`src/rtl/ppe_row_engine.sv`:
```
// ppe_row_engine
// Partial-sum processing element sitting downstream of the IFMAP memory.
// It holds one filter row of signed 8-bit taps. For every spike row it
// receives, it emits one sliding-window partial sum per column position, then
// asks IFMAP memory for the next row.
//
// Ports
//   clk, rst_n   : clock, asynchronous active-low reset
//   in_valid     : inbound packet valid
//   in_ready     : inbound packet accepted (high in WLOAD, WAIT_ROW and DONE)
//   in_packet    : [32:29] dest (ignored), [28:25] opcode, [24:0] data
//   out_valid    : outbound packet valid (high in COMPUTE and SEND_REQ)
//   out_ready    : router accepts the outbound packet
//   out_packet   : [32:29] dest, [28:25] opcode, [24:0] data
//   busy         : high while in COMPUTE or SEND_REQ
module ppe_row_engine #(
    parameter int PE_ID       = 5,
    parameter int IMEM_ID     = 10,
    parameter int PSUM_DEST   = 11,
    parameter int NUM_ROWS    = 21,
    parameter int IFMAP_SIZE  = 25,
    parameter int FILTER_SIZE = 5,
    parameter int SUM_WIDTH   = 13
) (
    input  logic        clk,
    input  logic        rst_n,
    input  logic        in_valid,
    output logic        in_ready,
    input  logic [32:0] in_packet,
    output logic        out_valid,
    input  logic        out_ready,
    output logic [32:0] out_packet,
    output logic        busy
);

    localparam int NUM_COLS = IFMAP_SIZE - FILTER_SIZE + 1;

    typedef enum logic [2:0] {
        WLOAD,
        WAIT_ROW,
        COMPUTE,
        SEND_REQ,
        DONE
    } state_t;

    state_t state;
    state_t state_next;

    logic signed [7:0]       weights [FILTER_SIZE];
    logic [FILTER_SIZE-1:0]  mask;
    logic [IFMAP_SIZE-1:0]   row;
    logic [4:0]              row_cnt;
    logic [4:0]              col;
    logic                    started;

    logic [3:0]              in_op;
    logic [2:0]              w_idx;
    logic signed [7:0]       w_val;
    logic                    in_fire;
    logic                    out_fire;
    logic                    is_row;
    logic                    is_weight;
    logic                    is_tsdone;
    logic                    w_ok;
    logic [FILTER_SIZE-1:0]  w_bit;
    logic                    last_col;
    logic                    more_rows;
    logic [IFMAP_SIZE-1:0]   window;
    logic signed [SUM_WIDTH-1:0] psum;

    assign in_op     = in_packet[28:25];
    assign w_idx     = in_packet[2:0];
    assign w_val     = in_packet[15:8];
    assign is_row    = (in_op == 4'd1);
    assign is_weight = (in_op == 4'd2);
    assign is_tsdone = (in_op == 4'd10);
    assign w_ok      = (w_idx < 3'(FILTER_SIZE));
    assign w_bit     = FILTER_SIZE'(1) << w_idx;
    assign last_col  = (col == 5'(NUM_COLS - 1));
    assign more_rows = ((row_cnt + 5'd1) < 5'(NUM_ROWS));

    // started holds in_ready low through reset and for the first cycle after it
    assign in_ready  = started && (state == WLOAD || state == WAIT_ROW || state == DONE);
    assign out_valid = (state == COMPUTE) || (state == SEND_REQ);
    assign busy      = out_valid;
    assign in_fire   = in_valid && in_ready;
    assign out_fire  = out_valid && out_ready;

    // Window sum: tap k sees spike column col+k; each weight is sign-extended
    // to the sum width, so the result cannot overflow.
    always_comb begin
        window = row >> col;
        psum   = '0;
        for (int k = 0; k < FILTER_SIZE; k++) begin
            if (window[k]) begin
                psum = psum + SUM_WIDTH'(weights[k]);
            end
        end
    end

    // Outbound packet is purely a function of state and registers, so it stays
    // stable for as long as the router stalls.
    always_comb begin
        out_packet = '0;
        if (state == COMPUTE) begin
            out_packet = {4'(PSUM_DEST), 4'd3, row_cnt, col, 2'b00, 13'(psum)};
        end else if (state == SEND_REQ) begin
            out_packet = {4'(IMEM_ID), 4'(PE_ID), 25'd0};
        end
    end

    // State register
    always_ff @(posedge clk or negedge rst_n) begin
        if (!rst_n) begin
            state <= WLOAD;
        end else begin
            state <= state_next;
        end
    end

    // Next-state logic
    always_comb begin
        state_next = state;
        case (state)
            WLOAD: begin
                if (in_fire && is_weight && w_ok && (&(mask | w_bit))) begin
                    state_next = WAIT_ROW;
                end
            end
            WAIT_ROW: begin
                if (in_fire && is_row) begin
                    state_next = COMPUTE;
                end
            end
            COMPUTE: begin
                if (out_fire && last_col) begin
                    state_next = more_rows ? SEND_REQ : DONE;
                end
            end
            SEND_REQ: begin
                if (out_fire) begin
                    state_next = WAIT_ROW;
                end
            end
            DONE: begin
                if (in_fire && is_tsdone) begin
                    state_next = WAIT_ROW;
                end
            end
            default: state_next = WLOAD;
        endcase
    end

    // Datapath registers: taps, load mask, latched row and the two counters.
    // Weight writes are accepted in every state that takes input.
    always_ff @(posedge clk or negedge rst_n) begin
        if (!rst_n) begin
            for (int k = 0; k < FILTER_SIZE; k++) begin
                weights[k] <= '0;
            end
            mask    <= '0;
            row     <= '0;
            row_cnt <= '0;
            col     <= '0;
            started <= 1'b0;
        end else begin
            started <= 1'b1;
            if (in_fire && is_weight && w_ok) begin
                weights[w_idx] <= w_val;
                mask[w_idx]    <= 1'b1;
            end
            if (in_fire && is_row && state == WAIT_ROW) begin
                row <= in_packet[IFMAP_SIZE-1:0];
                col <= '0;
            end
            if (in_fire && is_tsdone && (state == WAIT_ROW || state == DONE)) begin
                row_cnt <= '0;
            end
            if (out_fire && state == COMPUTE) begin
                if (last_col) begin
                    row_cnt <= row_cnt + 5'd1;
                end else begin
                    col <= col + 5'd1;
                end
            end
        end
    end

endmodule

```
`config.mk`:
```
export PLATFORM = ihp-sg13g2
export DESIGN_NAME = ppe_row_engine
export DESIGN_NICKNAME = d
export VERILOG_FILES = /design/src/rtl/ppe_row_engine.sv
export SDC_FILE = /design/constraint.sdc
export NUM_CORES = 1
export LEC_CHECK = 0
export CORE_ASPECT_RATIO = 0.8
export CORE_MARGIN = 25
export CORE_UTILIZATION = 60
export CTS_CLUSTER_SIZE = 4
export DETAILED_ROUTE_END_ITERATION = 12
export DONT_BUFFER_PORTS = 1
export GPL_ROUTABILITY_DRIVEN = 0
export PLACE_DENSITY = 0.74
export SLEW_MARGIN = 20
export SYNTH_ARGS = -nofsm -noshare
export SYNTH_HDL_FRONTEND = slang
export SYNTH_SLANG_ARGS = --single-unit
```
`constraint.sdc`:
```
create_clock -name clk -period 10.6 [get_ports clk]
set_clock_uncertainty 0.1 [all_clocks]
set_input_delay 2.12 -clock clk [delete_from_list [all_inputs] [get_ports clk]]
set_output_delay 2.12 -clock clk [all_outputs]
set_load 0.005 [all_outputs]
```
==> results of run 1 <==
-- worst max path at each step --
| stage | startpoint | to | slack (ns) | cells after the start |
|---|---|---|---|---|
| 6_report | col[0]$_DFF_PN0_ | out_packet[10] | 3.37 | 22 |
| 5_1_grt | col[0]$_DFF_PN0_ | out_packet[10] | 3.03 | 22 |
| 2_1_floorplan | col[0]$_DFF_PN0_ | out_packet[11] | 5.01 | 25 |
| 4_1_cts | col[0]$_DFF_PN0_ | out_packet[10] | 3.48 | 22 |
| 3_3_place_gp | col[0]$_DFF_PN0_ | out_packet[10] | 3.98 | 22 |
| 3_5_place_dp | col[0]$_DFF_PN0_ | out_packet[10] | 3.83 | 22 |
-- registers in the layout, indices dropped and copies added, names as in the netlist --
register and count:
row_cnt 5, state 3, weights 40, mask 5, col 5, started 1, row 25
-- area by class of cell --
class                           count  area [um^2]
Multi-Input combinational cell    671         7900
Fill cell                        1035         7730
Sequential cell                    84         4120
Clock buffer                       17          749
Timing Repair Buffer               50          363
Inverter                           37          205
Clock inverter                     12         65.3
Tie cell                            5         36.3
-- cells in the mapped netlist (7+ instances only) --
library cell and count:
sg13g2_or4_1 12, sg13g2_and4_1 11, sg13g2_a21o_1 16, sg13g2_mux2_1 92, sg13g2_nor2_1 76, sg13g2_nand4_1 15, sg13g2_a22oi_1 14, sg13g2_inv_1 35
sg13g2_or2_1 8, sg13g2_o21ai_1 57, sg13g2_nand2_1 69, sg13g2_buf_4 10, sg13g2_nor4_1 15, sg13g2_a221oi_1 23, sg13g2_or3_1 9, sg13g2_dfrbpq_1 84
sg13g2_xnor2_1 25, sg13g2_nand2b_1 19, sg13g2_buf_2 16, sg13g2_nor3_1 35, sg13g2_buf_1 61, sg13g2_nand3_1 43, sg13g2_xor2_1 10, sg13g2_and2_1 30
sg13g2_nand3b_1 7, sg13g2_a21oi_1 33, sg13g2_nor2b_1 15, sg13g2_mux4_1 17, sg13g2_and3_1 10
-- per-layer routing --
| metal | track usage | up-vias | routed length, um |
|---|---|---|---|
| Metal5 | 0 | - | 22 |
| Metal4 | 0.00133 | 4 | 995 |
| Metal3 | 0.150 | 234 | 12400 |
| Metal2 | 0.215 | 3037 | 12900 |
| Metal1 | - | 3185 | - |
-- power groups by stage --
stage | sequential (mW) | clock [mW] | combinational, mW
2_1_floorplan | 0.441 | 0 | 0.0253
3_3_place_gp | 0.444 | 0 | 0.0228
3_5_place_dp | 0.444 | 0 | 0.0243
4_1_cts | 0.440 | 0.340 | 0.0244
5_1_grt | 0.441 | 0.355 | 0.0276
6_report | 0.441 | 0.336 | 0.0250
-- metrics by stage --
| step | setup WS [ns] | cells | hold slack (ns) | power, mW | utilization |
|---|---|---|---|---|---|
| floorplan | 5.01 | 888 | 0.174 | 0.466 | - |
| global placement | 3.98 | 847 | 0.186 | 0.467 | 0.596 |
| detailed placement | 3.83 | 847 | 0.194 | 0.468 | 0.596 |
| CTS | 3.48 | 876 | 0.202 | 0.805 | 0.635 |
| global route | 3.03 | 876 | 0.219 | 0.824 | 0.635 |
| finish | 3.37 | 876 | 0.205 | 0.802 | 0.635 |
-- kinds of logic (layout without fill, tap and decap cells) --
| group | Yosys count | in the layout | synth area share |
|---|---|---|---|
| and+or+nand+nor | 381 | 381 | 0.269 |
| other | 2 | 5 | 0.00111 |
| AOI/OAI and AO/OA | 145 | 145 | 0.117 |
| buffers and inverters | 128 | 116 | 0.0806 |
| xor gates and xnor gates | 35 | 35 | 0.0388 |
| DFF | 84 | 84 | 0.315 |
| muxes | 110 | 110 | 0.179 |
-- critical path, cell delays in order (launching register included) --
cell and delay (ns):
sg13g2_dfrbpq_1 0.25, sg13g2_buf_1 0.19, sg13g2_buf_1 0.25, sg13g2_mux4_1 0.31
sg13g2_mux2_2 0.15, sg13g2_a221oi_1 0.26, sg13g2_buf_1 0.22, sg13g2_or4_1 0.15
sg13g2_a221oi_1 0.13, sg13g2_nor3_2 0.25, sg13g2_nor2_1 0.11, sg13g2_a221oi_1 0.21
sg13g2_nand4_1 0.40, sg13g2_o21ai_1 0.18, sg13g2_a221oi_1 0.16, sg13g2_o21ai_1 0.21
sg13g2_a21o_1 0.16, sg13g2_nand3_1 0.09, sg13g2_xnor2_1 0.16, sg13g2_a221oi_1 0.40
sg13g2_or4_1 0.22, sg13g2_nand2b_1 0.06, sg13g2_a21oi_1 0.19
==> PnR_summary.wiki, run 1 <==
{| class="wikitable"
! Metric !! Value
|-
| Worst max-slew margin expressed relative to the limit || 0.603
|-
| Actual slew at the worst max-slew pin || 0.995 ns
|-
| Switching part of the total power || 0.158
|-
| Cts-stage hold buffer count || 0
|-
| Hpwl dp || 20,400 um
|-
| Initial antenna violation count || 0
|-
| Sequential-to-total area share from yosys stat || 0.315
|-
| Share of total power in the clock network || 0.419
|-
| Share of power burned in combinational logic || 0.031
|-
| Die Width || 215 um
|-
| Ranking of synthesized cells by area || sg13g2_dfrbpq_1 31%, sg13g2_mux2_1 13%, sg13g2_mux4_1 5.0%
|-
| N_diodes || 0
|-
| Time the final worst path needs with I/O delays and setup || 7.23 ns
|-
| IO Port Bufs || 0
|-
| Via Count || 6,460
|-
| Data required time of the critical path || 8.38 ns
|-
| Die area || 39,200 um^2
|-
| Share of cells above drive strength 1 || 0.0331
|-
| Total of endpoints with negative setup slack in the final report || 0
|-
| Leading cell types in the layout, fill and taps excluded || 92 x sg13g2_mux2_1, 84 x sg13g2_dfrbpq_1, 76 x sg13g2_nor2_1
|-
| Cell at the root of the clock tree || sg13g2_buf_8
|-
| Unrepaired setup endpoints after global routing || no
|-
| Arrival time of the worst setup path || 5.01 ns
|-
| Net Sw Power || 0.127 mW
|-
| Commonest non-fill, non-tap cell in the layout || sg13g2_mux2_1
|-
| FF-to-FF End || weights[35]$_DFFE_PN0P_
|-
| Number of instances in the synthesized netlist || 885
|-
| Total power density per cell area || 59.7 nW/um^2
|-
| First DRT Iteration DRCs || 470
|-
| Highest Clock Rate || 138 MHz
|-
| Crit path max fanout || 8
|-
| Maximum number of pins on one net before global-route repair || 85
|-
| Instance count along the most critical hold path || 1
|-
| Final clock period utilization by the worst path || 0.682
|-
| Crit Reg-Reg Startpoint || state[0]$_DFFE_PN0P_
|-
| Kind of launch point of the worst setup path || flip-flop
|-
| Cell area after technology mapping || 13,100 um^2
|-
| Leak Pwr || 564 nW
|-
| Total length of routed wires || 26,300 um
|-
| TritonCTS clock tree || built
|-
| Number of clock sinks seen by CTS || 84
|-
| Power Internal || 0.674 mW
|-
| Sequential cell fraction of total power || 0.550
|-
| Final hold vios || 0
|-
| Latest clock arrival within the worst-skew pair || 0.30 ns
|-
| Number of design rule violations left after detail routing || 0
|-
| HP Class || reg2reg
|-
| Net count of the finished layout || 903
|-
| CP Capture Type || primary output
|-
| Routed wire per std cell || 30.1 um
|-
| Placeable core area || 21,200 um^2
|-
| Cell area after layout || 13,400 um^2
|-
| ANT nets after route || 0
|-
| Clock-pin slew of the registers on the worst-case setup and hold paths || 0.03 ns
|-
| FP Rows || 34
|-
| Instance area after placement || 12,600 um^2
|-
| Final global-route overflow total || 0
|-
| Num ports || 73
|-
| Distinct cells, synth || 40
|-
| Area growth from synthesis to final layout || 2.68%
|-
| Number of storage elements in the synthesis netlist || 84
|-
| Max-fanout violation count || 1
|-
| Wire length of the first global-routing pass || 41,500 um
|-
| Cts repair resizes || 0
|-
| Length of the first detailed-routing pass in iterations || 5
|-
| Commonest register cell after synthesis || sg13g2_dfrbpq_1
|-
| Well-Tap Cells || 0
|-
| Violations in the final reports || max-fanout violations
|-
| Clock buffer depth || 2
|-
| Final total negative setup slack || 0 ns
|-
| Via density || 7.37
|-
| Worst-case reg-to-reg path depth || 9
|-
| Number of CTS-inserted buffers || 17
|-
| Synth warnings || 1
|-
| Total Routing Usage GR || 0.0899
|-
| Number of max-slew violations in the final report || 0
|-
| Run status || complete, but fails checks
|-
| Class of the most critical setup path || reg2out
|-
| Initial Utilization || 0.618
|-
| Post-CTS Repair Setup Buffers || 0
|-
| R2r setup slk || 8.23 ns
|-
| Hold path start || mask[1]$_DFFE_PN0P_
|-
| CTS H-tree depth || 4
|-
| Vertical extent of the die || 182 um
|-
| VDD IR-drop max || 2940 uV
|-
| Worst hold endpoint || mask[1]$_DFFE_PN0P_
|-
| Share of the synthesized area in the top cell type || 0.315
|-
| Via count of the first global-routing pass || 6,293
|-
| Synthesized area per cell || 14.8 um^2
|-
| Max capacitance violation total || 0
|-
| Area leader, netlist || sg13g2_dfrbpq_1
|}
(Power assumes the default switching activity.)
==> run 2: changes to the inputs <==
Settings changed: CORE_UTILIZATION 60 to 59, PLACE_DENSITY 0.74 to 0.76.
Clock period 10.6 ns to 5.9 ns, I/O delays scaled along.
==> PnR_summary.wiki, run 2 (synthesis gave the netlist of run 1 again) <==
{| class="wikitable"
! Metric !! Value
|-
| Via Count || 6,643 (+2.8%)
|-
| Share of cells above drive strength 1 || 0.0436 (+0.0105)
|-
| N_diodes || 0 (unchanged)
|-
| Registers with the highest flip-flop counts || weights (40), row (25)
|-
| Die Width || 216 um (+0.65%)
|-
| Latest clock arrival within the worst-skew pair || 0.29 ns (about the same)
|-
| Net Sw Power || 0.227 mW (+79%)
|-
| Final global-route overflow total || 0 (unchanged)
|-
| Worst Hold Slack || 0.199 ns (-0.00622 ns)
|-
| Hpwl dp || 20,100 um (-1.4%)
|-
| Vertical extent of the die || 183 um (+0.61%)
|-
| Initial antenna violation count || 0 (unchanged)
|-
| CP Capture Type || primary output
|-
| Actual slew at the worst max-slew pin || 0.883 ns (-0.112 ns)
|-
| Leak Pwr || 571 nW (+1.2%)
|-
| Cts-stage hold buffer count || 0 (unchanged)
|-
| Num ports || 73 (unchanged)
|-
| Cell at the root of the clock tree || sg13g2_buf_8
|-
| HP Class || reg2reg
|-
| Largest register by flop count || weights
|-
| Kind of launch point of the worst setup path || flip-flop
|-
| Placed Instances || 844 (-0.35%)
|-
| Net count of the finished layout || 922 (+2.1%)
|-
| Area growth from synthesis to final layout || 4.20%
|-
| Max capacitance violation total || 0 (unchanged)
|-
| Total power of the final layout || 1.44 mW (+80%)
|-
| Final hold vios || 0 (unchanged)
|-
| Instance area after placement || 12,600 um^2 (-0.14%)
|-
| Number of CTS-inserted buffers || 17 (unchanged)
|-
| Final clock period utilization by the worst path || 0.955
|-
| Total of endpoints with negative setup slack in the final report || 0 (unchanged)
|-
| Power Internal || 1.21 mW (+80%)
|-
| First DRT Iteration DRCs || 499 (+6.2%)
|-
| CTS H-tree depth || 4 (unchanged)
|-
| Switching part of the total power || 0.158 (-0.000307)
|-
| Maximum number of pins on one net before global-route repair || 85 (unchanged)
|-
| IO Port Bufs || 0 (unchanged)
|-
| Data required time of the critical path || 4.62 ns (-3.76 ns)
|-
| FP Rows || 34 (unchanged)
|-
| Worst max-slew margin expressed relative to the limit || 0.648 (+0.0447)
|-
| Placeable core area || 21,300 um^2 (+0.58%)
|-
| Total Routing Usage GR || 0.0879 (-0.00201)
|-
| Routed wire per std cell || 29.5 um (-1.9%)
|-
| Arrival time of the worst setup path || 4.35 ns (-0.66 ns)
|-
| Total length of routed wires || 26,400 um (+0.25%)
|-
| Number of clock sinks seen by CTS || 84 (unchanged)
|-
| Non-filler cells, final || 895 (+2.2%)
|-
| Via count of the first global-routing pass || 6,343 (+0.79%)
|-
| Crit path max fanout || 8 (unchanged)
|-
| Share of power burned in combinational logic || 0.031 (about the same)
|-
| Initial Utilization || 0.615 (-0.00358)
|-
| Commonest non-fill, non-tap cell in the layout || sg13g2_mux2_1
|-
| Final total negative setup slack || 0 ns (unchanged)
|-
| Cell area after layout || 13,600 um^2 (+1.5%)
|-
| Time the final worst path needs with I/O delays and setup || 5.63 ns
|-
| TritonCTS clock tree || built
|-
| Leading cell types in the layout, fill and taps excluded || 92 x sg13g2_mux2_1, 84 x sg13g2_dfrbpq_1, 76 x sg13g2_nor2_1
|-
| Number of design rule violations left after detail routing || 0 (unchanged)
|-
| Sequential cell fraction of total power || 0.550 (about the same)
|-
| Flip-flop count of the largest register after layout || 40 (unchanged)
|-
| Well-Tap Cells || 0 (unchanged)
|-
| Highest Clock Rate || 178 MHz
|-
| ANT nets after route || 0 (unchanged)
|-
| Clock buffer depth || 2 (unchanged)
|-
| Via density || 7.42 (+0.65%)
|-
| Share of total power in the clock network || 0.418 (about the same)
|-
| Violations in the final reports || max-fanout violations
|-
| Length of the first detailed-routing pass in iterations || 4 (-1)
|-
| Total power density per cell area || 106 nW/um^2 (+77%)
|-
| Class of the most critical setup path || reg2out
|-
| Clock-pin slew of the registers on the worst-case setup and hold paths || 0.03 ns (about the same)
|-
| Run status || complete, but fails checks
|-
| Max-fanout violation count || 1 (unchanged)
|-
| Wire length of the first global-routing pass || 41,500 um (+0.21%)
|-
| Number of max-slew violations in the final report || 0 (unchanged)
|-
| Die area || 39,700 um^2 (+1.3%)
|-
| VDD IR-drop max || 4000 uV (+36%)
|}
-- run 2: area by class of cell --
cell class | count | area [um^2]
multi-input combinational | 671 | 7910
fill | 987 | 7650
sequential | 84 | 4120
clock buffer | 17 | 749
timing repair buffer | 69 | 552
inverter | 37 | 205
clock inverter | 12 | 65.3
tie | 5 | 36.3
-- run 2: through the flow --
step	worst slack, ns	utilization
2_1_floorplan	1.25	-
3_3_place_gp	0.455	0.592
3_5_place_dp	0.327	0.592
4_1_cts	0.0504	0.632
5_1_grt	-0.0278	0.641
6_report	0.268	0.641
-- run 2: repair_timing --
item / in CTS / in global routing
pin swaps: 1 / 11
gates resized for setup: 0 / 3
setup buffers: 3 / 19
endpoints found under the setup margin: 3 / 7
-- run 2: final timing paths --
check                                          start                       to  slack (ns)  depth (start not counted)
max in group asynchronous                      rst_n      row[23]$_DFFE_PN0P_        4.75                          0
worst max register to register  state[1]$_DFFE_PN0P_  weights[20]$_DFFE_PN0P_        3.52                          8
worst min register to register   mask[3]$_DFFE_PN0P_      mask[3]$_DFFE_PN0P_        0.20                          1
min in group asynchronous                      rst_n   weights[6]$_DFFE_PN0P_        0.89                          0
worst min-delay path             mask[3]$_DFFE_PN0P_      mask[3]$_DFFE_PN0P_        0.20                          1
worst max-delay path                col[0]$_DFF_PN0_            out_packet[9]        0.27                         22
-- run 2: routing by layer --
layer / wire length, um / up-vias / GRT usage / share of wire
Metal4: 1540 / 6 / 0.000666 / 0.058
Metal1: - / 3226 / - / -
Metal3: 12400 / 324 / 0.143 / 0.47
Metal2: 12500 / 3087 / 0.216 / 0.47
Metal5: 29 / - / 0 / 0.0011
-- run 2: power by group through the flow --
stage	Sequential (mW)	Clock [mW]	Combinational [mW]
after global routing	0.794	0.631	0.0492
after detailed placement	0.798	0	0.0430
after floorplan	0.792	0	0.0453
after global placement	0.797	0	0.0407
final	0.792	0.602	0.0447
after CTS	0.791	0.608	0.0435
-- run 2: worst max-delay path: stages (launching register included) --
cell and delay [ns]:
sg13g2_dfrbpq_1 0.27, sg13g2_buf_2 0.20, sg13g2_mux4_1 0.29, sg13g2_mux2_2 0.16
sg13g2_a221oi_1 0.22, sg13g2_buf_2 0.18, sg13g2_or3_1 0.19, sg13g2_nand3_1 0.14
sg13g2_nand3_1 0.14, sg13g2_buf_1 0.16, sg13g2_nand2_1 0.11, sg13g2_nand4_1 0.11
sg13g2_nand4_1 0.20, sg13g2_nand3_1 0.15, sg13g2_a221oi_1 0.15, sg13g2_nor3_1 0.25
sg13g2_nand2_1 0.18, sg13g2_a221oi_1 0.19, sg13g2_and4_1 0.26, sg13g2_and4_1 0.17
sg13g2_o21ai_1 0.09, sg13g2_nand2_2 0.06, sg13g2_mux2_1 0.18
==> run 3: changes to the inputs <==
Settings changed: CORE_MARGIN 25 to default.
==> PnR_summary.wiki, run 3 (synthesis gave the netlist of run 1 again) <==
{| class="wikitable"
! Metric !! Value
|-
| Hold path start || mask[1]$_DFFE_PN0P_
|-
| Latest clock arrival within the worst-skew pair || 0.30 ns (about the same)
|-
| CTS H-tree depth || 4 (unchanged)
|-
| Number of max-slew violations in the final report || 0 (unchanged)
|-
| R2r setup slk || 3.63 ns (+0.11 ns)
|-
| Hpwl dp || 20,000 um (-0.45%)
|-
| Crit Reg-Reg Startpoint || state[1]$_DFFE_PN0P_
|-
| Length of the first detailed-routing pass in iterations || 5 (+1)
|-
| Sequential cell fraction of total power || 0.547 (-0.003)
|-
| Share of power burned in combinational logic || 0.031 (about the same)
|-
| Via Count || 6,603 (-0.60%)
|-
| Num ports || 73 (unchanged)
|-
| CP Capture Type || primary output
|-
| FP Rows || 34 (unchanged)
|-
| Max capacitance violation total || 0 (unchanged)
|-
| Number of CTS-inserted buffers || 17 (unchanged)
|-
| Leak Pwr || 563 nW (-1.5%)
|-
| ANT nets after route || 0 (unchanged)
|-
| Instance area after placement || 12,600 um^2 (+0.14%)
|-
| Area growth from synthesis to final layout || 4.06%
|-
| Data required time of the critical path || 4.62 ns (about the same)
|-
| Net Sw Power || 0.235 mW (+3.8%)
|-
| Number of inserted filler cells in the final layout || 1,056 (+7.0%)
|-
| Switching part of the total power || 0.163 (+0.00496)
|-
| Clock-pin slew of the registers on the worst-case setup and hold paths || 0.03 ns (about the same)
|-
| Via count of the first global-routing pass || 6,473 (+2.0%)
|-
| Highest Clock Rate || 176 MHz (-0.92%)
|-
| Share of cells above drive strength 1 || 0.0492 (+0.00559)
|-
| Total power density per cell area || 106 nW/um^2 (+0.74%)
|-
| Metal4 Track Usage GR || 0.00155 (+0.000888)
|-
| Number of clock sinks seen by CTS || 84 (unchanged)
|-
| Routed wire per std cell || 29.8 um (+0.92%)
|-
| Die Width || 201 um (-6.9%)
|-
| Initial Utilization || 0.613 (-0.00178)
|-
| Kind of launch point of the worst setup path || flip-flop
|-
| Vertical extent of the die || 168 um (-8.2%)
|-
| Worst-case reg-to-reg path depth || 9 (+1)
|-
| HP Class || reg2reg
|-
| Via density || 7.38 (-0.60%)
|-
| Die area || 33,900 um^2 (-15%)
|-
| Final clock period utilization by the worst path || 0.964 (+0.00890)
|-
| Clock buffer depth || 2 (unchanged)
|-
| Power Internal || 1.21 mW (about the same)
|-
| Flip-flop count of the largest register after layout || 40 (unchanged)
|-
| Leading cell types in the layout, fill and taps excluded || 92 x sg13g2_mux2_1, 84 x sg13g2_dfrbpq_1, 75 x sg13g2_nor2_1
|-
| First DRT Iteration DRCs || 403 (-19%)
|-
| Cell at the root of the clock tree || sg13g2_buf_8
|-
| Commonest non-fill, non-tap cell in the layout || sg13g2_mux2_1
|-
| Worst Hold Slack || 0.207 ns (+0.00860 ns)
|-
| Final hold vios || 0 (unchanged)
|-
| Wire length of the first global-routing pass || 42,100 um (+1.2%)
|-
| Actual slew at the worst max-slew pin || 0.911 ns (+0.0280 ns)
|-
| Class of the most critical setup path || reg2out
|-
| Final total negative setup slack || 0 ns (unchanged)
|-
| Instance count along the most critical hold path || 1 (unchanged)
|-
| Well-Tap Cells || 0 (unchanged)
|-
| Number of design rule violations left after detail routing || 0 (unchanged)
|-
| Share of total power in the clock network || 0.422 (+0.004)
|-
| Time the final worst path needs with I/O delays and setup || 5.68 ns (+0.0525 ns)
|-
| Worst max-slew margin expressed relative to the limit || 0.637 (-0.0112)
|-
| FF-to-FF End || weights[35]$_DFFE_PN0P_
|-
| Largest register by flop count || weights
|-
| Max-fanout violation count || 1 (unchanged)
|-
| VDD IR-drop max || 3060 uV (-24%)
|-
| Metal3 Track Usage GR || 0.178 (+0.0348)
|-
| Busiest metal layer after global routing || Metal2
|-
| IO Port Bufs || 0 (unchanged)
|-
| Run status || complete, but fails checks
|-
| Total length of routed wires || 26,600 um (+0.92%)
|-
| Worst hold endpoint || mask[1]$_DFFE_PN0P_
|-
| Initial antenna violation count || 0 (unchanged)
|-
| Violations in the final reports || max-fanout violations
|-
| TritonCTS clock tree || built
|-
| Total Routing Usage GR || 0.105 (+0.0174)
|-
| N_diodes || 0 (unchanged)
|-
| Net count of the finished layout || 922 (unchanged)
|-
| Crit path max fanout || 8 (unchanged)
|-
| Registers with the highest flip-flop counts || weights (40), row (25)
|-
| Maximum number of pins on one net before global-route repair || 85 (unchanged)
|-
| Placeable core area || 21,300 um^2 (+0.29%)
|-
| Final global-route overflow total || 0 (unchanged)
|-
| Metal2 usage in global routing || 0.247 (+0.0315)
|-
| Cell area after layout || 13,600 um^2 (-0.13%)
|-
| Arrival time of the worst setup path || 4.40 ns (+0.05 ns)
|-
| Total of endpoints with negative setup slack in the final report || 0 (unchanged)
|}
run 3: metal layers:
layer | up-vias | wire, um
Metal5 | - | 6
Metal4 | 2 | 1280
Metal3 | 258 | 12600
Metal2 | 3115 | 12700
Metal1 | 3228 | -
run 3: final cells by class:
cell class	count	area, um^2	share of cell area
inverters	37	205	0.0151
repair buffers	69	532	0.0390
clock inverters	12	65.3	0.00480
clock buffers	17	749	0.0550
flip-flops and latches	84	4120	0.302
multi-input cells	671	7910	0.581
tie cells	5	36.3	0.00267
run 3: worst max path at each step:
stage                          start              to  cells after the start
finish              col[0]$_DFF_PN0_   out_packet[9]                     23
CTS                 col[0]$_DFF_PN0_  out_packet[11]                     22
detailed placement  col[0]$_DFF_PN0_  out_packet[11]                     22
floorplan           col[0]$_DFF_PN0_  out_packet[11]                     25
global route        col[0]$_DFF_PN0_   out_packet[9]                     25
global placement    col[0]$_DFF_PN0_  out_packet[11]                     21
run 3: critical path, cell delays in order, from the launching register on:
cell and delay [ns]:
sg13g2_dfrbpq_1 0.27, sg13g2_buf_4 0.19, sg13g2_buf_1 0.16, sg13g2_mux4_1 0.28
sg13g2_mux2_1 0.13, sg13g2_nor2b_1 0.17, sg13g2_buf_2 0.18, sg13g2_or4_1 0.13
sg13g2_nor2_1 0.04, sg13g2_nor4_1 0.26, sg13g2_nor3_1 0.17, sg13g2_a221oi_1 0.25
sg13g2_mux2_1 0.22, sg13g2_xnor2_1 0.17, sg13g2_a221oi_1 0.25, sg13g2_o21ai_1 0.15
sg13g2_buf_1 0.10, sg13g2_a21o_1 0.14, sg13g2_nand2b_1 0.09, sg13g2_mux2_1 0.22
sg13g2_a21o_1 0.14, sg13g2_or4_1 0.18, sg13g2_nand2_2 0.04, sg13g2_mux2_1 0.18
run 3: power groups by stage:
stage | registers [mW] | logic [mW] | clock network, mW
final | 0.792 | 0.0448 | 0.611
after global routing | 0.793 | 0.0494 | 0.636
after CTS | 0.792 | 0.0435 | 0.614
after detailed placement | 0.798 | 0.0432 | 0
after global placement | 0.798 | 0.0407 | 0
after floorplan | 0.792 | 0.0453 | 0
run 3: metrics by stage:
| step | total power, mW | worst slack [ns] | util | std cells |
|---|---|---|---|---|
| 6_report | 1.45 | 0.215 | 0.638 | 895 |
| 5_1_grt | 1.48 | -0.0646 | 0.638 | 895 |
| 2_1_floorplan | 0.837 | 1.25 | - | 888 |
| 4_1_cts | 1.45 | 0.00524 | 0.630 | 877 |
| 3_5_place_dp | 0.841 | 0.329 | 0.591 | 846 |
| 3_3_place_gp | 0.838 | 0.502 | 0.591 | 846 |
run 3: repair_timing:
item / CTS / global route
resized for setup: 0 / 10
setup buffers: 2 / 18
hold buffers: 0 / 0
setup endpoints to repair: 4 / 7
pin swaps: 1 / 12
hold endpoints to repair: 0 / 0
